File: src/rtl/heap_pkg.sv
// Shared encodings for the heap level controller.
// Holds the request opcode encoding and the controller state encoding.
// Imported by heap_level_ctrl.
package heap_pkg;

   // Request opcodes as carried on req_op / dn_req_op.
   typedef enum logic {
      OP_INSERT = 1'b0,
      OP_POP    = 1'b1
   } op_e;

   // Controller states.
   typedef enum logic [2:0] {
      IDLE    = 3'd0,
      RD      = 3'd1,
      CMP     = 3'd2,
      DN_REQ  = 3'd3,
      DN_WAIT = 3'd4,
      WR      = 3'd5
   } state_e;

endpackage

File: src/rtl/dpram.sv
// Level key storage: 2^LEVEL slots, port a read/write, port b read-only.
// Latency: reads are registered, so data appears the cycle after the address.
// Ports: clk; we_a/addr_a/wdata_a/rdata_a (port a); addr_b/rdata_b (port b).
//        Only the low LEVEL address bits select a slot. Contents are not reset.
module dpram #(
   parameter int DATA_WIDTH = 32,
   parameter int ADDR_WIDTH = 5,
   parameter int LEVEL      = 1
) (
   input  logic                  clk,
   input  logic                  we_a,
   input  logic [ADDR_WIDTH-1:0] addr_a,
   input  logic [DATA_WIDTH-1:0] wdata_a,
   output logic [DATA_WIDTH-1:0] rdata_a,
   input  logic [ADDR_WIDTH-1:0] addr_b,
   output logic [DATA_WIDTH-1:0] rdata_b
);

   localparam int NSLOT = 1 << LEVEL;

   logic [DATA_WIDTH-1:0] mem [NSLOT];

   always_ff @(posedge clk) begin
      if (we_a) begin
         mem[addr_a[LEVEL-1:0]] <= wdata_a;
      end
      rdata_a <= mem[addr_a[LEVEL-1:0]];
      rdata_b <= mem[addr_b[LEVEL-1:0]];
   end

   // Address bits above the slot index are intentionally ignored.
   if (ADDR_WIDTH > LEVEL) begin : g_hi_addr
      logic unused_hi_addr;
      assign unused_hi_addr = ^{addr_a[ADDR_WIDTH-1:LEVEL], addr_b[ADDR_WIDTH-1:LEVEL]};
   end

endmodule

File: src/rtl/heap_level_ctrl.sv
// One level of a pipelined binary heap: INSERT/POP on the two children of parent idx.
// Latency: accept at T, POP response at T+2; refill/carry via downstream request after.
// Backpressure: req_ready only in IDLE; dn_req held until dn_req_ready.
// Ports: clk, rst_n; req_* upstream request; rsp_* upstream POP response;
//        dn_req_* downstream request; dn_rsp_* downstream POP response;
//        busy (not IDLE); err_overflow (sticky, INSERT dropped at bottom level).
// Optional: HEAP_LEVEL_STATS_EN adds occ_cnt, the number of occupied slots.
module heap_level_ctrl
   import heap_pkg::*;
#(
   parameter int DATA_WIDTH = 32,
   parameter int ADDR_WIDTH = 5,
   parameter int LEVEL      = 1,
   parameter int LAST       = 0
) (
   input  logic                  clk,
   input  logic                  rst_n,
   input  logic                  req_valid,
   output logic                  req_ready,
   input  logic                  req_op,
   input  logic [ADDR_WIDTH-1:0] req_idx,
   input  logic [DATA_WIDTH-1:0] req_data,
   output logic                  rsp_valid,
   output logic                  rsp_empty,
   output logic [DATA_WIDTH-1:0] rsp_data,
   output logic                  dn_req_valid,
   input  logic                  dn_req_ready,
   output logic                  dn_req_op,
   output logic [ADDR_WIDTH-1:0] dn_req_idx,
   output logic [DATA_WIDTH-1:0] dn_req_data,
   input  logic                  dn_rsp_valid,
   input  logic                  dn_rsp_empty,
   input  logic [DATA_WIDTH-1:0] dn_rsp_data,
`ifdef HEAP_LEVEL_STATS_EN
   output logic [LEVEL:0]        occ_cnt,
`endif
   output logic                  busy,
   output logic                  err_overflow
);

   localparam int NSLOT = 1 << LEVEL;

   state_e                state_q, state_d;
   op_e                   op_q, op_d;
   logic [ADDR_WIDTH-1:0] idx_q, idx_d;
   logic [DATA_WIDTH-1:0] data_q, data_d;     // request key, later the refill key
   logic                  sel_q, sel_d;       // 1 = child b
   logic [NSLOT-1:0]      valid_q, valid_d;
   logic                  err_q, err_d;
   logic                  dn_vld_q, dn_vld_d;
   op_e                   dn_op_q, dn_op_d;
   logic [ADDR_WIDTH-1:0] dn_idx_q, dn_idx_d;
   logic [DATA_WIDTH-1:0] dn_dat_q, dn_dat_d;

   logic [ADDR_WIDTH-1:0] slot_a, slot_b, sel_slot;
   logic                  va, vb;
   logic [DATA_WIDTH-1:0] ka, kb, k_ins, ins_min, ins_max;
   logic                  pop_sel, ins_sel;

   logic                  ram_we;
   logic [ADDR_WIDTH-1:0] ram_addr_a;
   logic [DATA_WIDTH-1:0] ram_wdata;

   // Children of parent i live at {i,0} and {i,1}; bits above the level drop out.
   assign slot_a   = ADDR_WIDTH'({idx_q, 1'b0});
   assign slot_b   = slot_a | ADDR_WIDTH'(1);
   assign sel_slot = sel_q ? slot_b : slot_a;

   assign va = valid_q[slot_a[LEVEL-1:0]];
   assign vb = valid_q[slot_b[LEVEL-1:0]];

   // POP takes the smaller valid child, INSERT displaces the larger; ties pick a.
   assign pop_sel = (va && vb) ? (kb < ka) : vb;
   assign ins_sel = (kb > ka);
   assign k_ins   = ins_sel ? kb : ka;
   assign ins_min = (data_q < k_ins) ? data_q : k_ins;
   assign ins_max = (data_q < k_ins) ? k_ins : data_q;

   dpram #(
      .DATA_WIDTH(DATA_WIDTH),
      .ADDR_WIDTH(ADDR_WIDTH),
      .LEVEL     (LEVEL)
   ) u_ram (
      .clk    (clk),
      .we_a   (ram_we),
      .addr_a (ram_addr_a),
      .wdata_a(ram_wdata),
      .rdata_a(ka),
      .addr_b (slot_b),
      .rdata_b(kb)
   );

   always_comb begin
      state_d    = state_q;
      op_d       = op_q;
      idx_d      = idx_q;
      data_d     = data_q;
      sel_d      = sel_q;
      valid_d    = valid_q;
      err_d      = err_q;
      dn_vld_d   = dn_vld_q;
      dn_op_d    = dn_op_q;
      dn_idx_d   = dn_idx_q;
      dn_dat_d   = dn_dat_q;
      ram_we     = 1'b0;
      ram_addr_a = slot_a;
      ram_wdata  = data_q;
      rsp_valid  = 1'b0;
      rsp_empty  = 1'b0;
      rsp_data   = '0;

      case (state_q)
         IDLE: begin
            if (req_valid) begin
               op_d    = op_e'(req_op);
               idx_d   = req_idx;
               data_d  = req_data;
               state_d = RD;
            end
         end

         RD: state_d = CMP;

         CMP: begin
            if (op_q == OP_POP) begin
               rsp_valid = 1'b1;
               if (!va && !vb) begin
                  rsp_empty = 1'b1;
                  state_d   = IDLE;
               end else begin
                  rsp_data = pop_sel ? kb : ka;
                  sel_d    = pop_sel;
                  if (LAST != 0) begin
                     valid_d[pop_sel ? slot_b[LEVEL-1:0] : slot_a[LEVEL-1:0]] = 1'b0;
                     state_d = IDLE;
                  end else begin
                     dn_vld_d = 1'b1;
                     dn_op_d  = OP_POP;
                     dn_idx_d = pop_sel ? slot_b : slot_a;
                     dn_dat_d = '0;
                     state_d  = DN_REQ;
                  end
               end
            end else begin
               ram_we = 1'b1;
               if (!va || !vb) begin
                  ram_addr_a = va ? slot_b : slot_a;
                  valid_d[va ? slot_b[LEVEL-1:0] : slot_a[LEVEL-1:0]] = 1'b1;
                  state_d = IDLE;
               end else begin
                  // Keep the smaller key here, push the larger one down a level.
                  ram_addr_a = ins_sel ? slot_b : slot_a;
                  ram_wdata  = ins_min;
                  sel_d      = ins_sel;
                  if (LAST != 0) begin
                     err_d   = 1'b1;
                     state_d = IDLE;
                  end else begin
                     dn_vld_d = 1'b1;
                     dn_op_d  = OP_INSERT;
                     dn_idx_d = ins_sel ? slot_b : slot_a;
                     dn_dat_d = ins_max;
                     state_d  = DN_REQ;
                  end
               end
            end
         end

         DN_REQ: begin
            if (dn_req_ready) begin
               dn_vld_d = 1'b0;
               state_d  = (dn_op_q == OP_POP) ? DN_WAIT : IDLE;
            end
         end

         DN_WAIT: begin
            if (dn_rsp_valid) begin
               if (dn_rsp_empty) begin
                  valid_d[sel_slot[LEVEL-1:0]] = 1'b0;
                  state_d = IDLE;
               end else begin
                  data_d  = dn_rsp_data;
                  state_d = WR;
               end
            end
         end

         WR: begin
            ram_we     = 1'b1;
            ram_addr_a = sel_slot;
            ram_wdata  = data_q;
            valid_d[sel_slot[LEVEL-1:0]] = 1'b1;
            state_d    = IDLE;
         end

         default: state_d = IDLE;
      endcase
   end

   always_ff @(posedge clk or negedge rst_n) begin
      if (!rst_n) begin
         state_q  <= IDLE;
         op_q     <= OP_INSERT;
         idx_q    <= '0;
         data_q   <= '0;
         sel_q    <= 1'b0;
         valid_q  <= '0;
         err_q    <= 1'b0;
         dn_vld_q <= 1'b0;
         dn_op_q  <= OP_INSERT;
         dn_idx_q <= '0;
         dn_dat_q <= '0;
      end else begin
         state_q  <= state_d;
         op_q     <= op_d;
         idx_q    <= idx_d;
         data_q   <= data_d;
         sel_q    <= sel_d;
         valid_q  <= valid_d;
         err_q    <= err_d;
         dn_vld_q <= dn_vld_d;
         dn_op_q  <= dn_op_d;
         dn_idx_q <= dn_idx_d;
         dn_dat_q <= dn_dat_d;
      end
   end

   assign req_ready    = (state_q == IDLE);
   assign busy         = (state_q != IDLE);
   assign err_overflow = err_q;
   assign dn_req_valid = dn_vld_q;
   assign dn_req_op    = dn_op_q;
   assign dn_req_idx   = dn_idx_q;
   assign dn_req_data  = dn_dat_q;

`ifdef HEAP_LEVEL_STATS_EN
   always_comb begin
      occ_cnt = '0;
      for (int s = 0; s < NSLOT; s++) begin
         occ_cnt = occ_cnt + (LEVEL+1)'(valid_q[s]);
      end
   end
`endif

endmodule

File: config.mk
export PLATFORM = asap7
export DESIGN_NAME = heap_level_ctrl
export DESIGN_NICKNAME = d
export VERILOG_FILES = /design/src/rtl/heap_pkg.sv /design/src/rtl/dpram.sv /design/src/rtl/heap_level_ctrl.sv
export SDC_FILE = /design/constraint.sdc
export NUM_CORES = 1
export LEC_CHECK = 0
export BUFFER_PORTS_ARGS = -buffer_cell BUFx2_ASAP7_75t_R
export CAP_MARGIN = 25
export CELL_PAD_IN_SITES_DETAIL_PLACEMENT = 2
export CELL_PAD_IN_SITES_GLOBAL_PLACEMENT = 2
export CORE_ASPECT_RATIO = 1.75
export CORE_UTILIZATION = 30
export CORNER = BC
export CTS_BUF_LIST = BUFx8_ASAP7_75t_R
export DETAILED_ROUTE_END_ITERATION = 12
export PLACE_DENSITY_LB_ADDON = 0.1
export SKIP_LAST_GASP = 1
export SYNTH_ARGS = -nofsm -noshare
export SYNTH_HDL_FRONTEND = slang
export SYNTH_HIERARCHICAL = 1
export SYNTH_MINIMUM_KEEP_SIZE = 0
export SYNTH_SLANG_ARGS = --single-unit
File: constraint.sdc
# times in ps, capacitances in fF
create_clock -name clk -period 640 [get_ports clk]
set_input_delay 32 -clock clk [delete_from_list [all_inputs] [get_ports clk]]
set_output_delay 32 -clock clk [all_outputs]
set_load 2 [all_outputs]
==> metrics.txt, run 1 <==
# TYPE chip_impl_metric gauge
chip_impl_metric{name="routed_wl",unit="mm"} 5.29
chip_impl_metric{name="setup_slack",unit="ps"} 67.4
chip_impl_metric{name="finalHoldViolCount",unit=""} 0
chip_impl_metric{name="final_max_slew_viol_count",unit=""} 0
chip_impl_metric{name="crit_path_max_fanout",unit=""} 27
chip_impl_info{name="cts_root_buf",value="BUFx8_ASAP7_75t_R"} 1
chip_impl_metric{name="cts_setup_buffers",unit=""} 0
chip_impl_metric{name="fillerInstances",unit=""} 3725
chip_impl_metric{name="initial_core_util",unit=""} 0.302
chip_impl_metric{name="r2r_cells",unit=""} 19
chip_impl_metric{name="globalplace.congestion",unit=""} 0.545
chip_impl_metric{name="max_clock_freq",unit="MHz"} 1750
chip_impl_metric{name="timing.final.crit_share",unit=""} 0.895
chip_impl_metric{name="clock_latency",unit="ps"} 64
chip_impl_metric{name="total_power",unit="mW"} 4.19
chip_impl_metric{name="final_cells",unit=""} 2045
chip_impl_metric{name="power.sequential.fraction",unit=""} 0.262
chip_impl_metric{name="layout_min_cycle_time",unit="ps"} 573
chip_impl_info{name="rr_endpoint",value="dn_req_data[28]$_DFFE_PN0P_"} 1
chip_impl_metric{name="placement.setup.worst_slack",unit="ps"} 66.6
chip_impl_metric{name="m2_usage",unit=""} 0.190
chip_impl_metric{name="p_leak",unit="nW"} 123
chip_impl_metric{name="pin_count",unit=""} 152
chip_impl_metric{name="switching_share",unit=""} 0.416
chip_impl_metric{name="path_clk_slew",unit="ps"} 13
chip_impl_metric{name="cp_slowest_stage_delay",unit="ps"} 45
chip_impl_metric{name="globalRouteOverflowTotal",unit=""} 0
chip_impl_info{name="hp-start",value="req_valid"} 1
chip_impl_metric{name="dp_hpwl",unit="mm"} 3.80
chip_impl_info{name="worst_path_most_repeated_cell",value="BUFx3_ASAP7_75t_R"} 1
chip_impl_metric{name="p_comb_frac",unit=""} 0.633
chip_impl_metric{name="drive_gt1_frac",unit=""} 0.397
chip_impl_metric{name="drt_pre_antenna_iters",unit=""} 3
chip_impl_info{name="critical_path_class",value="reg -> reg"} 1
chip_impl_metric{name="tritoncts_num_sinks",unit=""} 209
chip_impl_metric{name="layout-area-overhead-vs-synth",unit="%"} 15.8
chip_impl_metric{name="num_antenna_cells",unit=""} 0
chip_impl_info{name="critical_path.startpoint_type",value="register"} 1
chip_impl_metric{name="portBuffers",unit=""} 149
chip_impl_metric{name="deepest_level_of_the_cts_h_tree",unit=""} 1
chip_impl_metric{name="routed-via-count",unit=""} 13837
chip_impl_metric{name="die_h",unit="microns"} 34.8
chip_impl_metric{name="layout.nets",unit=""} 1861
chip_impl_metric{name="grt_util_all_layers",unit=""} 0.0875
chip_impl_metric{name="cts_buffers",unit=""} 25
chip_impl_metric{name="reg2reg_slack",unit="ps"} 67
chip_impl_info{name="critical_path_end_type",value="register"} 1
chip_impl_metric{name="avgSynthCellArea",unit="sq um"} 0.123
chip_impl_metric{name="drtIter0Drc",unit=""} 190
chip_impl_metric{name="wp_data_arrival",unit="ps"} 622
chip_impl_metric{name="clk_path_buf_depth",unit=""} 3
chip_impl_info{name="worstHoldEndpoint",value="state_q[1]$_DFFE_PN0P_"} 1
chip_impl_info{name="outcome",value="completed"} 1
chip_impl_metric{name="post-place-cells",unit=""} 1898
chip_impl_info{name="tritoncts_clock_tree",value="built"} 1
chip_impl_metric{name="routedWlPerCell",unit="microns"} 2.59
chip_impl_metric{name="worst_ir_drop_vdd",unit="mV"} 4.08
chip_impl_metric{name="max_cap_viol_count",unit=""} 0
chip_impl_metric{name="ys_warn_count",unit=""} 33
chip_impl_metric{name="die_w",unit="microns"} 20.7
chip_impl_metric{name="grt_first_pass_wirelength",unit="mm"} 7.93
chip_impl_info{name="hold_path_class",value="in -> reg"} 1
chip_impl_info{name="critPathSlowestCell",value="OR5x1_ASAP7_75t_R"} 1
chip_impl_metric{name="syn-cell-area",unit="sq um"} 185
chip_impl_metric{name="drc_errors",unit=""} 0
chip_impl_metric{name="netlist_instances",unit=""} 1505
chip_impl_metric{name="worst_pin_slew",unit="ps"} 177
chip_impl_metric{name="slew_headroom",unit=""} 0.446
chip_impl_metric{name="setup-tns-final",unit="ps"} 0
chip_impl_metric{name="total_switching_power",unit="mW"} 1.74
chip_impl_metric{name="via_count_of_the_first_global_routing_pass",unit=""} 13963
chip_impl_info{name="unrepaired_setup_endpoints_after_global_routing",value="no"} 1
chip_impl_metric{name="coreArea",unit="sq um"} 610
chip_impl_metric{name="final-setup-viol-count",unit=""} 0
chip_impl_metric{name="clock-skew-final",unit="ps"} 4.22
chip_impl_metric{name="clockPowerShare",unit=""} 0.105
chip_impl_info{name="rr_startpoint",value="u_ram/rdata_b[23]$_DFF_P_"} 1
chip_impl_metric{name="p_int",unit="mW"} 2.45
chip_impl_metric{name="cp.required",unit="ps"} 689
chip_impl_metric{name="avgViaCountPerCell",unit=""} 6.77
chip_impl_metric{name="power_per_cell_area",unit="nW/um^2"} 19600
chip_impl_metric{name="hold-path-cell-count",unit=""} 4
chip_impl_metric{name="grt_start_max_net_pins",unit=""} 66
chip_impl_metric{name="grt_util_m4",unit=""} 0.0187
chip_impl_info{name="gr-max-usage-layer",value="M3"} 1
chip_impl_info{name="crit_chain",value="INVx1 > XNOR2x1 > OA211x2 > OA211x2 > AO221x1 > AO21x1 > OA31x2 > BUFx3 > AND3x1 > OR4x1 > OR3x1 > OR5x1 > OR4x1 > OA33x2 > BUFx3 > NAND2x2 > BUFx3 > OA21x2 > AO22x1"} 1
chip_impl_metric{name="rows",unit=""} 121
chip_impl_metric{name="fp.dieArea",unit="sq um"} 722
chip_impl_metric{name="grt_use_m3",unit=""} 0.198
chip_impl_metric{name="final_antenna_net_count",unit=""} 0
## through the flow
step                      hold slack (ps)  cell area (sq um)   util
after detailed placement             38.9                199  0.326
after global routing                 4.38                214  0.350
after floorplan                      15.1                188      -
after CTS                            2.52                213  0.349
after global placement               38.5                199  0.326
final                                8.44                214  0.350
## metal layers
layer,wire (microns),up-vias
M5,88,0
M6,0,0
M4,271,72
M1,-,5444
M7,0,-
M2,2140,7893
M3,2800,428
## sequential cells by signal, indices dropped and copies added, names as in the netlist, 2 cells and up
name / count
dn_req_data: 32
u_ram/rdata_b: 32
data_q: 32
idx_q: 4
dn_req_idx: 5
u_ram/rdata_a: 32
u_ram/mem: 64
state_q: 3
valid_q: 2
## power groups by stage
stage          clock network [mW]  logic (mW)  registers [mW]
2_1_floorplan                   0        2.29            1.06
3_3_place_gp                    0        2.60            1.11
3_5_place_dp                    0        2.63            1.11
4_1_cts                     0.449        2.67            1.10
5_1_grt                     0.465        2.79            1.11
6_report                    0.440        2.65            1.10
## repair_timing
item | in CTS | in global routing
endpoints found under the setup margin | 0 | 0
hold buffers | 100 | 0
endpoints found under the hold margin | 73 | 0
resized for setup | 0 | 0
## layout make-up
class / instances / area (sq um) / area share
flip-flops and latches: 209 / 68.0 / 0.318
multi-input cells: 997 / 98.6 / 0.462
tie cells: 83 / 3.63 / 0.0170
clock inverters: 11 / 0.714 / 0.00334
clock buffers: 34 / 5.95 / 0.0278
well taps: 242 / 7.06 / 0.0330
repair buffers: 271 / 20.9 / 0.0978
inverters: 198 / 8.69 / 0.0407
## layout by cell type, fill, tap and decap left out, drive strengths merged, types with 3 or more instances in the layout
| master | instances |
|---|---|
| OA22 | 4 |
| TIEHI | 82 |
| AO32 | 10 |
| MAJ | 13 |
| OAI22 | 19 |
| OR5 | 3 |
| AO21 | 213 |
| NOR2 | 79 |
| AO22 | 14 |
| XNOR2 | 25 |
| OA211 | 13 |
| OAI21 | 22 |
| AND4 | 5 |
| AND3 | 87 |
| AND2 | 134 |
| OR2 | 32 |
| OA222 | 3 |
| OR4 | 5 |
| AOI22 | 5 |
| OA21 | 131 |
| BUF | 305 |
| NAND3 | 4 |
| NOR3 | 4 |
| AO221 | 6 |
| DFFHQN | 128 |
| OA33 | 4 |
| NAND2 | 125 |
| DFFASRHQN | 81 |
| INV | 209 |
| OR3 | 20 |
| AOI21 | 7 |
## worst max-delay path: cells and delay by family (launching register included)
family                    cells  cell delay [ps]
and+or+nand+nor               6              159
buffers and inverters         4              106
AOI/OAI and AO/OA             8              214
DFF                           1               36
xor gates and xnor gates      1               20
## worst max path at each step
stage,end,startpoint,cells after the start,slack (ps)
floorplan,u_ram/mem[0][19]$_DFFE_PP_,u_ram/rdata_b[23]$_DFF_P_,21,144
CTS,dn_req_data[29]$_DFFE_PN0P_,u_ram/rdata_b[23]$_DFF_P_,19,68
detailed placement,u_ram/mem[0][27]$_DFFE_PP_,u_ram/rdata_b[30]$_DFF_P_,20,67
global placement,u_ram/mem[0][9]$_DFFE_PP_,u_ram/rdata_b[30]$_DFF_P_,20,70
finish,dn_req_data[28]$_DFFE_PN0P_,u_ram/rdata_b[23]$_DFF_P_,19,67
global route,dn_req_data[28]$_DFFE_PN0P_,u_ram/rdata_b[23]$_DFF_P_,19,52
Note: power is estimated with default switching activity, not from simulation.
==> run 2: changes to the inputs <==
--- a/config.mk
+++ b/config.mk
@@ -7,7 +7,7 @@
 export LEC_CHECK = 0
 export BUFFER_PORTS_ARGS = -buffer_cell BUFx2_ASAP7_75t_R
 export CAP_MARGIN = 25
-export CELL_PAD_IN_SITES_DETAIL_PLACEMENT = 2
+export CELL_PAD_IN_SITES_DETAIL_PLACEMENT = 1
 export CELL_PAD_IN_SITES_GLOBAL_PLACEMENT = 2
 export CORE_ASPECT_RATIO = 1.75
 export CORE_UTILIZATION = 30
==> metrics.txt, run 2 (synthesis results as in run 1) <==
# TYPE chip_impl_metric gauge
chip_impl_info{name="outcome",value="completed"} 1
chip_impl_metric{name="die_h",unit="microns"} 34.8
chip_impl_metric{name="largest_reg_flops",unit=""} 64
chip_impl_metric{name="globalplace.congestion",unit=""} 0.545
chip_impl_info{name="unrepaired_setup_endpoints_after_global_routing",value="no"} 1
chip_impl_metric{name="routed_wl",unit="mm"} 5.13
chip_impl_metric{name="ff_latch_area",unit="sq um"} 68.0
chip_impl_metric{name="wp_data_arrival",unit="ps"} 627
chip_impl_metric{name="cp.required",unit="ps"} 690
chip_impl_info{name="worst_path_most_repeated_cell",value="BUFx3_ASAP7_75t_R"} 1
chip_impl_metric{name="routed-via-count",unit=""} 13812
chip_impl_metric{name="worst_ir_drop_vdd",unit="mV"} 3.98
chip_impl_metric{name="cts_resized",unit=""} 0
chip_impl_metric{name="dp_hpwl",unit="mm"} 3.68
chip_impl_info{name="cts_root_buf",value="BUFx8_ASAP7_75t_R"} 1
chip_impl_metric{name="p_comb_frac",unit=""} 0.632
chip_impl_metric{name="final-setup-viol-count",unit=""} 0
chip_impl_metric{name="critical_path.n_buffers_inverters",unit=""} 4
chip_impl_metric{name="portBuffers",unit=""} 149
chip_impl_metric{name="layout.nets",unit=""} 1869
chip_impl_metric{name="clockPowerShare",unit=""} 0.107
chip_impl_metric{name="globalRouteOverflowTotal",unit=""} 0
chip_impl_metric{name="coreArea",unit="sq um"} 610
chip_impl_metric{name="timing.final.crit_share",unit=""} 0.902
chip_impl_metric{name="setup-tns-final",unit="ps"} 0
chip_impl_metric{name="routedWlPerCell",unit="microns"} 2.50
chip_impl_metric{name="deepest_level_of_the_cts_h_tree",unit=""} 1
chip_impl_metric{name="avgViaCountPerCell",unit=""} 6.72
chip_impl_info{name="critical_path_class",value="reg -> reg"} 1
chip_impl_metric{name="layout-area-overhead-vs-synth",unit="%"} 16.1
chip_impl_metric{name="switching_share",unit=""} 0.414
chip_impl_info{name="tritoncts_clock_tree",value="built"} 1
chip_impl_info{name="crit_chain",value="INVx1 > XNOR2x2 > OA211x2 > AND4x2 > AO221x1 > AO21x1 > OA31x2 > BUFx3 > AND3x1 > OR4x1 > OR3x1 > OR5x1 > OR4x1 > OA33x2 > BUFx3 > NAND2x2 > BUFx3 > OA21x2 > AO22x1"} 1
chip_impl_info{name="critical_path.startpoint_type",value="register"} 1
chip_impl_metric{name="power.sequential.fraction",unit=""} 0.262
chip_impl_metric{name="drive_gt1_frac",unit=""} 0.398
chip_impl_info{name="critical_path_end_type",value="register"} 1
chip_impl_metric{name="clock_latency",unit="ps"} 65
chip_impl_metric{name="via_count_of_the_first_global_routing_pass",unit=""} 13388
chip_impl_metric{name="final_max_slew_viol_count",unit=""} 0
chip_impl_metric{name="finalHoldViolCount",unit=""} 0
chip_impl_metric{name="cp_slowest_stage_delay",unit="ps"} 45
chip_impl_metric{name="cts_buffers",unit=""} 25
chip_impl_metric{name="final_antenna_net_count",unit=""} 0
chip_impl_metric{name="layout_min_cycle_time",unit="ps"} 577
chip_impl_info{name="layout.cells.most_common_list",value="BUFx2_ASAP7_75t_R, INVx1_ASAP7_75t_R, AO21x1_ASAP7_75t_R"} 1
chip_impl_metric{name="crit_path_max_fanout",unit=""} 27
chip_impl_metric{name="drt_pre_antenna_iters",unit=""} 4
chip_impl_metric{name="power_per_cell_area",unit="nW/um^2"} 19500
chip_impl_metric{name="clk_path_buf_depth",unit=""} 3
chip_impl_metric{name="grt_first_pass_wirelength",unit="mm"} 7.65
chip_impl_metric{name="fillerInstances",unit=""} 3775
chip_impl_info{name="hold_path_class",value="in -> async"} 1
chip_impl_metric{name="clock-skew-final",unit="ps"} 4.38
chip_impl_metric{name="grt_util_all_layers",unit=""} 0.0845
chip_impl_metric{name="drc_errors",unit=""} 0
chip_impl_info{name="critPathSlowestCell",value="OR5x1_ASAP7_75t_R"} 1
chip_impl_metric{name="slew_headroom",unit=""} 0.289
chip_impl_metric{name="path_clk_slew",unit="ps"} 14
chip_impl_metric{name="setup_slack",unit="ps"} 63.0
chip_impl_metric{name="tritoncts_num_sinks",unit=""} 209
chip_impl_metric{name="placement.setup.worst_slack",unit="ps"} 67.1
chip_impl_metric{name="num_antenna_cells",unit=""} 0
chip_impl_metric{name="total_switching_power",unit="mW"} 1.73
chip_impl_info{name="timing.critical_path.max_delay_family",value="compound AO/OA/AOI/OAI gates"} 1
chip_impl_info{name="final_common_cell",value="BUFx2_ASAP7_75t_R"} 1
chip_impl_metric{name="fp.dieArea",unit="sq um"} 722
chip_impl_metric{name="drtIter0Drc",unit=""} 245
chip_impl_metric{name="worst_pin_slew",unit="ps"} 228
chip_impl_metric{name="pin_count",unit=""} 152
chip_impl_metric{name="p_int",unit="mW"} 2.45
chip_impl_metric{name="max_cap_viol_count",unit=""} 0
chip_impl_metric{name="grt_start_max_net_pins",unit=""} 66
chip_impl_metric{name="max_clock_freq",unit="MHz"} 1730
chip_impl_metric{name="multiInputGateArea",unit="sq um"} 98.6
chip_impl_metric{name="rows",unit=""} 121
chip_impl_metric{name="p_leak",unit="nW"} 123
chip_impl_metric{name="initial_core_util",unit=""} 0.302
chip_impl_metric{name="die_w",unit="microns"} 20.7
-- run 2: changes by cell type in the layout (fill, tap and decap cells not counted), sizes merged --
cell     before  now
INV         209  208
BUF         305  314
CKINVDC       0    1
-- run 2: worst register-to-register path, stage by stage (launching register included) --
cell,delay (ps)
DFFHQNx1_ASAP7_75t_R,35
INVx1_ASAP7_75t_R,18
XNOR2x2_ASAP7_75t_R,30
OA211x2_ASAP7_75t_R,28
AND4x2_ASAP7_75t_R,19
AO221x1_ASAP7_75t_R,30
AO21x1_ASAP7_75t_R,25
OA31x2_ASAP7_75t_R,36
BUFx3_ASAP7_75t_R,40
AND3x1_ASAP7_75t_R,21
OR4x1_ASAP7_75t_R,29
OR3x1_ASAP7_75t_R,24
OR5x1_ASAP7_75t_R,45
OR4x1_ASAP7_75t_R,30
OA33x2_ASAP7_75t_R,27
BUFx3_ASAP7_75t_R,24
NAND2x2_ASAP7_75t_R,14
BUFx3_ASAP7_75t_R,31
OA21x2_ASAP7_75t_R,39
AO22x1_ASAP7_75t_R,17
-- run 2: cell type report --
cell class	instances	area share
Clock inverter	11	0.00422
Clock buffer	35	0.0286
Multi-Input combinational cell	997	0.460
Inverter	198	0.0405
Tap cell	242	0.0329
Tie cell	83	0.0169
Sequential cell	209	0.317
Timing Repair Buffer	279	0.0991
-- run 2: timing repair --
item / 4_1_cts / 5_1_grt
setup buffers: 0 / 0
hold endpoints to repair: 73 / 0
endpoints found under the setup margin: 0 / 0
hold buffers: 109 / 0
-- run 2: per-stage QoR --
stage | utilization | power [mW] | instance area [sq um] | hold slack [ps] | cells
CTS | 0.351 | 4.21 | 214 | 3.88 | 2053
global placement | 0.326 | 3.71 | 199 | 38.5 | 1896
detailed placement | 0.326 | 3.73 | 199 | 39.1 | 1898
floorplan | - | 3.35 | 188 | 15.1 | 1586
finish | 0.351 | 4.18 | 214 | 4.48 | 2054
global route | 0.351 | 4.37 | 214 | 4.87 | 2054
-- run 2: power groups by stage --
stage | combinational, mW | clock [mW] | sequential (mW)
floorplan | 2.29 | 0 | 1.06
CTS | 2.66 | 0.457 | 1.10
detailed placement | 2.62 | 0 | 1.11
finish | 2.64 | 0.445 | 1.09
global placement | 2.60 | 0 | 1.11
global route | 2.78 | 0.474 | 1.11
-- run 2: final timing paths --
| check | from | endpoint | slack [ps] | cells after the start |
|---|---|---|---|---|
| worst min-delay path | rst_n | data_q[11]$_DFFE_PN0P_ | 4 | 3 |
| worst max-delay path | u_ram/rdata_b[30]$_DFF_P_ | dn_req_data[28]$_DFFE_PN0P_ | 63 | 19 |
| min in group clk | req_valid | state_q[1]$_DFFE_PN0P_ | 9 | 4 |
| worst max register to register | u_ram/rdata_b[30]$_DFF_P_ | dn_req_data[28]$_DFFE_PN0P_ | 63 | 19 |
| worst min register to register | dn_req_data[12]$_DFFE_PN0P_ | dn_req_data[12]$_DFFE_PN0P_ | 39 | 1 |
| max in group asynchronous | rst_n | data_q[26]$_DFFE_PN0P_ | 588 | 3 |
-- run 2: layer usage --
| metal | up-vias | wire length, microns | global-route usage |
|---|---|---|---|
| M5 | 0 | 87 | 0.0144 |
| M4 | 79 | 280 | 0.0189 |
| M3 | 462 | 2660 | 0.187 |
| M6 | 0 | 0 | 0 |
| M7 | - | 0 | 0 |
| M2 | 7810 | 2100 | 0.187 |
| M1 | 5461 | - | - |
==> run 3: changes to the inputs <==
--- a/config.mk
+++ b/config.mk
@@ -5,8 +5,9 @@
 export SDC_FILE = /design/constraint.sdc
 export NUM_CORES = 1
 export LEC_CHECK = 0
+export ABC_AREA = 1
 export BUFFER_PORTS_ARGS = -buffer_cell BUFx2_ASAP7_75t_R
-export CAP_MARGIN = 25
+export CAP_MARGIN = 20
 export CELL_PAD_IN_SITES_DETAIL_PLACEMENT = 1
 export CELL_PAD_IN_SITES_GLOBAL_PLACEMENT = 2
 export CORE_ASPECT_RATIO = 1.75
@@ -14,6 +15,7 @@
 export CORNER = BC
 export CTS_BUF_LIST = BUFx8_ASAP7_75t_R
 export DETAILED_ROUTE_END_ITERATION = 12
+export GPL_TIMING_DRIVEN = 0
 export PLACE_DENSITY_LB_ADDON = 0.1
 export SKIP_LAST_GASP = 1
 export SYNTH_ARGS = -nofsm -noshare
==> metrics.txt, run 3 <==
# TYPE chip_impl_metric gauge
chip_impl_info{name="outcome",value="completed"} 1
chip_impl_metric{name="ys_warn_count",unit=""} 33
chip_impl_metric{name="final-setup-viol-count",unit=""} 0
chip_impl_metric{name="setup-tns-final",unit="ps"} 0
chip_impl_info{name="synth_top_cells_by_area",value="DFFHQNx1_ASAP7_75t_R, DFFASRHQNx1_ASAP7_75t_R, NAND2x1_ASAP7_75t_R, OAI21x1_ASAP7_75t_R, NAND3x1_ASAP7_75t_R"} 1
chip_impl_metric{name="tritoncts_num_sinks",unit=""} 209
chip_impl_metric{name="largest_reg_flops",unit=""} 64
chip_impl_metric{name="ys_types",unit=""} 37
chip_impl_metric{name="grt_start_max_net_pins",unit=""} 34
chip_impl_info{name="rr_endpoint",value="u_ram/mem[1][28]$_DFFE_PP_"} 1
chip_impl_metric{name="die_w",unit="microns"} 22.6
chip_impl_metric{name="drive_gt1_frac",unit=""} 0.228
chip_impl_metric{name="cts_buffers",unit=""} 25
chip_impl_metric{name="wp_data_arrival",unit="ps"} 571
chip_impl_metric{name="seq_area_frac_synth",unit=""} 0.304
chip_impl_metric{name="reg2reg_slack",unit="ps"} 124
chip_impl_info{name="critical_path_class",value="reg -> reg"} 1
chip_impl_info{name="hp-start",value="dn_rsp_data[16]"} 1
chip_impl_metric{name="clk_path_buf_depth",unit=""} 3
chip_impl_metric{name="dp_hpwl",unit="mm"} 5.72
chip_impl_metric{name="drc_errors",unit=""} 0
chip_impl_info{name="worst_path_most_repeated_cell",value="NAND2x1_ASAP7_75t_R"} 1
chip_impl_metric{name="setup_slack",unit="ps"} 124
chip_impl_metric{name="cp.required",unit="ps"} 695
chip_impl_metric{name="clock_latency",unit="ps"} 67
chip_impl_metric{name="deepest_level_of_the_cts_h_tree",unit=""} 1
chip_impl_info{name="rr_startpoint",value="u_ram/rdata_a[31]$_DFF_P_"} 1
chip_impl_metric{name="max_cap_viol_count",unit=""} 0
chip_impl_metric{name="cts_setup_buffers",unit=""} 0
chip_impl_metric{name="pin_count",unit=""} 152
chip_impl_metric{name="avgViaCountPerCell",unit=""} 6.51
chip_impl_metric{name="layout.nets",unit=""} 2345
chip_impl_metric{name="routed-via-count",unit=""} 16605
chip_impl_metric{name="coreArea",unit="sq um"} 739
chip_impl_info{name="cts_root_buf",value="BUFx8_ASAP7_75t_R"} 1
chip_impl_metric{name="layout_min_cycle_time",unit="ps"} 516
chip_impl_metric{name="final_max_slew_viol_count",unit=""} 0
chip_impl_metric{name="placement.setup.worst_slack",unit="ps"} 128
chip_impl_metric{name="layout-area-overhead-vs-synth",unit="%"} 16.2
chip_impl_info{name="critPathSlowestCell",value="DFFHQNx1_ASAP7_75t_R"} 1
chip_impl_info{name="ys.flop_type",value="DFFHQNx1_ASAP7_75t_R"} 1
chip_impl_info{name="worstHoldEndpoint",value="data_q[16]$_DFFE_PN0P_"} 1
chip_impl_metric{name="globalRouteOverflowTotal",unit=""} 0
chip_impl_metric{name="cp_slowest_stage_delay",unit="ps"} 38
chip_impl_info{name="final_common_cell",value="INVx1_ASAP7_75t_R"} 1
chip_impl_metric{name="routed_wl",unit="mm"} 6.94
chip_impl_metric{name="hold-path-cell-count",unit=""} 4
chip_impl_metric{name="ys_seq_elements",unit=""} 209
chip_impl_metric{name="cts_resized",unit=""} 0
chip_impl_metric{name="grt_util_all_layers",unit=""} 0.0964
chip_impl_info{name="synthMostInstantiatedCell",value="INVx1_ASAP7_75t_R"} 1
chip_impl_info{name="unrepaired_setup_endpoints_after_global_routing",value="no"} 1
chip_impl_metric{name="r2r_cells",unit=""} 29
chip_impl_metric{name="timing.final.crit_share",unit=""} 0.806
chip_impl_metric{name="fillerInstances",unit=""} 4637
chip_impl_metric{name="netlist.area_leader.share",unit=""} 0.167
chip_impl_metric{name="rows",unit=""} 133
chip_impl_metric{name="avgSynthCellArea",unit="sq um"} 0.117
chip_impl_info{name="tritoncts_clock_tree",value="built"} 1
chip_impl_metric{name="initial_core_util",unit=""} 0.303
chip_impl_metric{name="drt_pre_antenna_iters",unit=""} 5
chip_impl_metric{name="routedWlPerCell",unit="microns"} 2.72
chip_impl_metric{name="netlist_instances",unit=""} 1906
chip_impl_metric{name="via_count_of_the_first_global_routing_pass",unit=""} 16501
chip_impl_metric{name="die_h",unit="microns"} 38.1
chip_impl_metric{name="synth_async_sr_flop_share",unit=""} 0.388
chip_impl_metric{name="multiInputGateArea",unit="sq um"} 130
chip_impl_metric{name="max_clock_freq",unit="MHz"} 1940
chip_impl_metric{name="grt_first_pass_wirelength",unit="mm"} 9.99
chip_impl_metric{name="fp.dieArea",unit="sq um"} 863
chip_impl_metric{name="slew_headroom",unit=""} 0.704
chip_impl_metric{name="path_clk_slew",unit="ps"} 15
chip_impl_info{name="post-synth-top-area-cell",value="DFFHQNx1_ASAP7_75t_R"} 1
chip_impl_info{name="critical_path_end_type",value="register"} 1
chip_impl_info{name="layout.cells.most_common_list",value="INVx1_ASAP7_75t_R, BUFx2_ASAP7_75t_R, NAND2x1_ASAP7_75t_R"} 1
chip_impl_info{name="critical_path.startpoint_type",value="register"} 1
chip_impl_metric{name="portBuffers",unit=""} 149
chip_impl_metric{name="crit_path_max_fanout",unit=""} 10
chip_impl_metric{name="num_antenna_cells",unit=""} 0
chip_impl_metric{name="finalHoldViolCount",unit=""} 0
chip_impl_metric{name="worst_pin_slew",unit="ps"} 94.6
chip_impl_info{name="hold_path_class",value="in -> reg"} 1
chip_impl_metric{name="syn-cell-area",unit="sq um"} 224
chip_impl_metric{name="drtIter0Drc",unit=""} 210
chip_impl_metric{name="globalplace.congestion",unit=""} 0.568
chip_impl_metric{name="finalHoldWorstSlack",unit="ps"} 5.43
chip_impl_metric{name="ff_latch_area",unit="sq um"} 68.0
chip_impl_metric{name="clock-skew-final",unit="ps"} 5.58
chip_impl_metric{name="final_cells",unit=""} 2550
chip_impl_metric{name="post-place-cells",unit=""} 2404
chip_impl_info{name="synth_commonest_cells",value="INVx1_ASAP7_75t_R, NAND2x1_ASAP7_75t_R, NOR2x1_ASAP7_75t_R, OAI21x1_ASAP7_75t_R, AO21x1_ASAP7_75t_R"} 1
chip_impl_metric{name="final_antenna_net_count",unit=""} 0
==> run 3: cell count changes in the layout (fill, tap and decap cells not counted), moves of 74 or more <==
cell                 before  now
OAI21x1_ASAP7_75t_R      22  170
NAND3x1_ASAP7_75t_R       4  120
INVx1_ASAP7_75t_R       200  350
NAND2x1_ASAP7_75t_R     124  306
AND3x1_ASAP7_75t_R       86   12
OA21x2_ASAP7_75t_R      131    4
AOI21x1_ASAP7_75t_R       7  124
AND2x2_ASAP7_75t_R      133   36
NOR2x1_ASAP7_75t_R       79  210
==> run 3: through the flow <==
stage	instance area, sq um	utilization
final	260	0.352
after detailed placement	247	0.334
after CTS	260	0.352
after global placement	246	0.333
after floorplan	227	-
after global routing	260	0.352
==> run 3: kinds of logic after synthesis <==
kind of cell | Yosys count | synth area share
DFF | 209 | 0.304
AOI/OAI and AO/OA | 502 | 0.242
other | 2 | 0.000391
buffers and inverters | 462 | 0.114
and+or+nand+nor | 694 | 0.313
xor gates and xnor gates | 33 | 0.0238
adders and majority gates | 4 | 0.00235
==> run 3: area by class of cell <==
cell class | instances | share of cell area
clock buffers | 29 | 0.0195
inverters | 349 | 0.0592
flip-flops and latches | 209 | 0.262
repair buffers | 255 | 0.0734
multi-input cells | 1233 | 0.500
clock inverters | 13 | 0.00292
well taps | 266 | 0.0298
tie cells | 83 | 0.0140
plain buffers | 113 | 0.0391
==> run 3: worst max path at each step <==
stage,from,to,slack (ps)
5_1_grt,u_ram/rdata_a[31]$_DFF_P_,u_ram/mem[1][28]$_DFFE_PP_,100
6_report,u_ram/rdata_a[31]$_DFF_P_,u_ram/mem[1][28]$_DFFE_PP_,124
2_1_floorplan,u_ram/rdata_a[31]$_DFF_P_,u_ram/mem[1][25]$_DFFE_PP_,202
3_3_place_gp,u_ram/rdata_a[31]$_DFF_P_,u_ram/mem[0][28]$_DFFE_PP_,132
3_5_place_dp,u_ram/rdata_a[31]$_DFF_P_,u_ram/mem[0][28]$_DFFE_PP_,128
4_1_cts,u_ram/rdata_a[31]$_DFF_P_,u_ram/mem[1][28]$_DFFE_PP_,129
==> run 3: critical path, delay by kind of cell, from the launching register on <==
family,cells,cell delay (ps)
compound gates,7,84
buf+inv,10,174
flops,1,38
simple gates,12,180
==> run 3: routing by layer <==
layer / wire [microns] / GRT usage / vias up
M7: 0 / 0 / -
M6: 0 / 0 / 0
M5: 135 / 0.0164 / 0
M4: 229 / 0.0115 / 101
M3: 4150 / 0.246 / 419
M2: 2420 / 0.181 / 9484
M1: - / - / 6601
==> run 3: repair_timing <==
action                                 CTS  global route
endpoints found under the hold margin   63             0
setup endpoints to repair                0             0
hold buffers                           104             0
Power of run 3 is left out: the tool's default activity adds up to more than one toggle a clock period on the data nets, which glitch-free logic cannot reach.
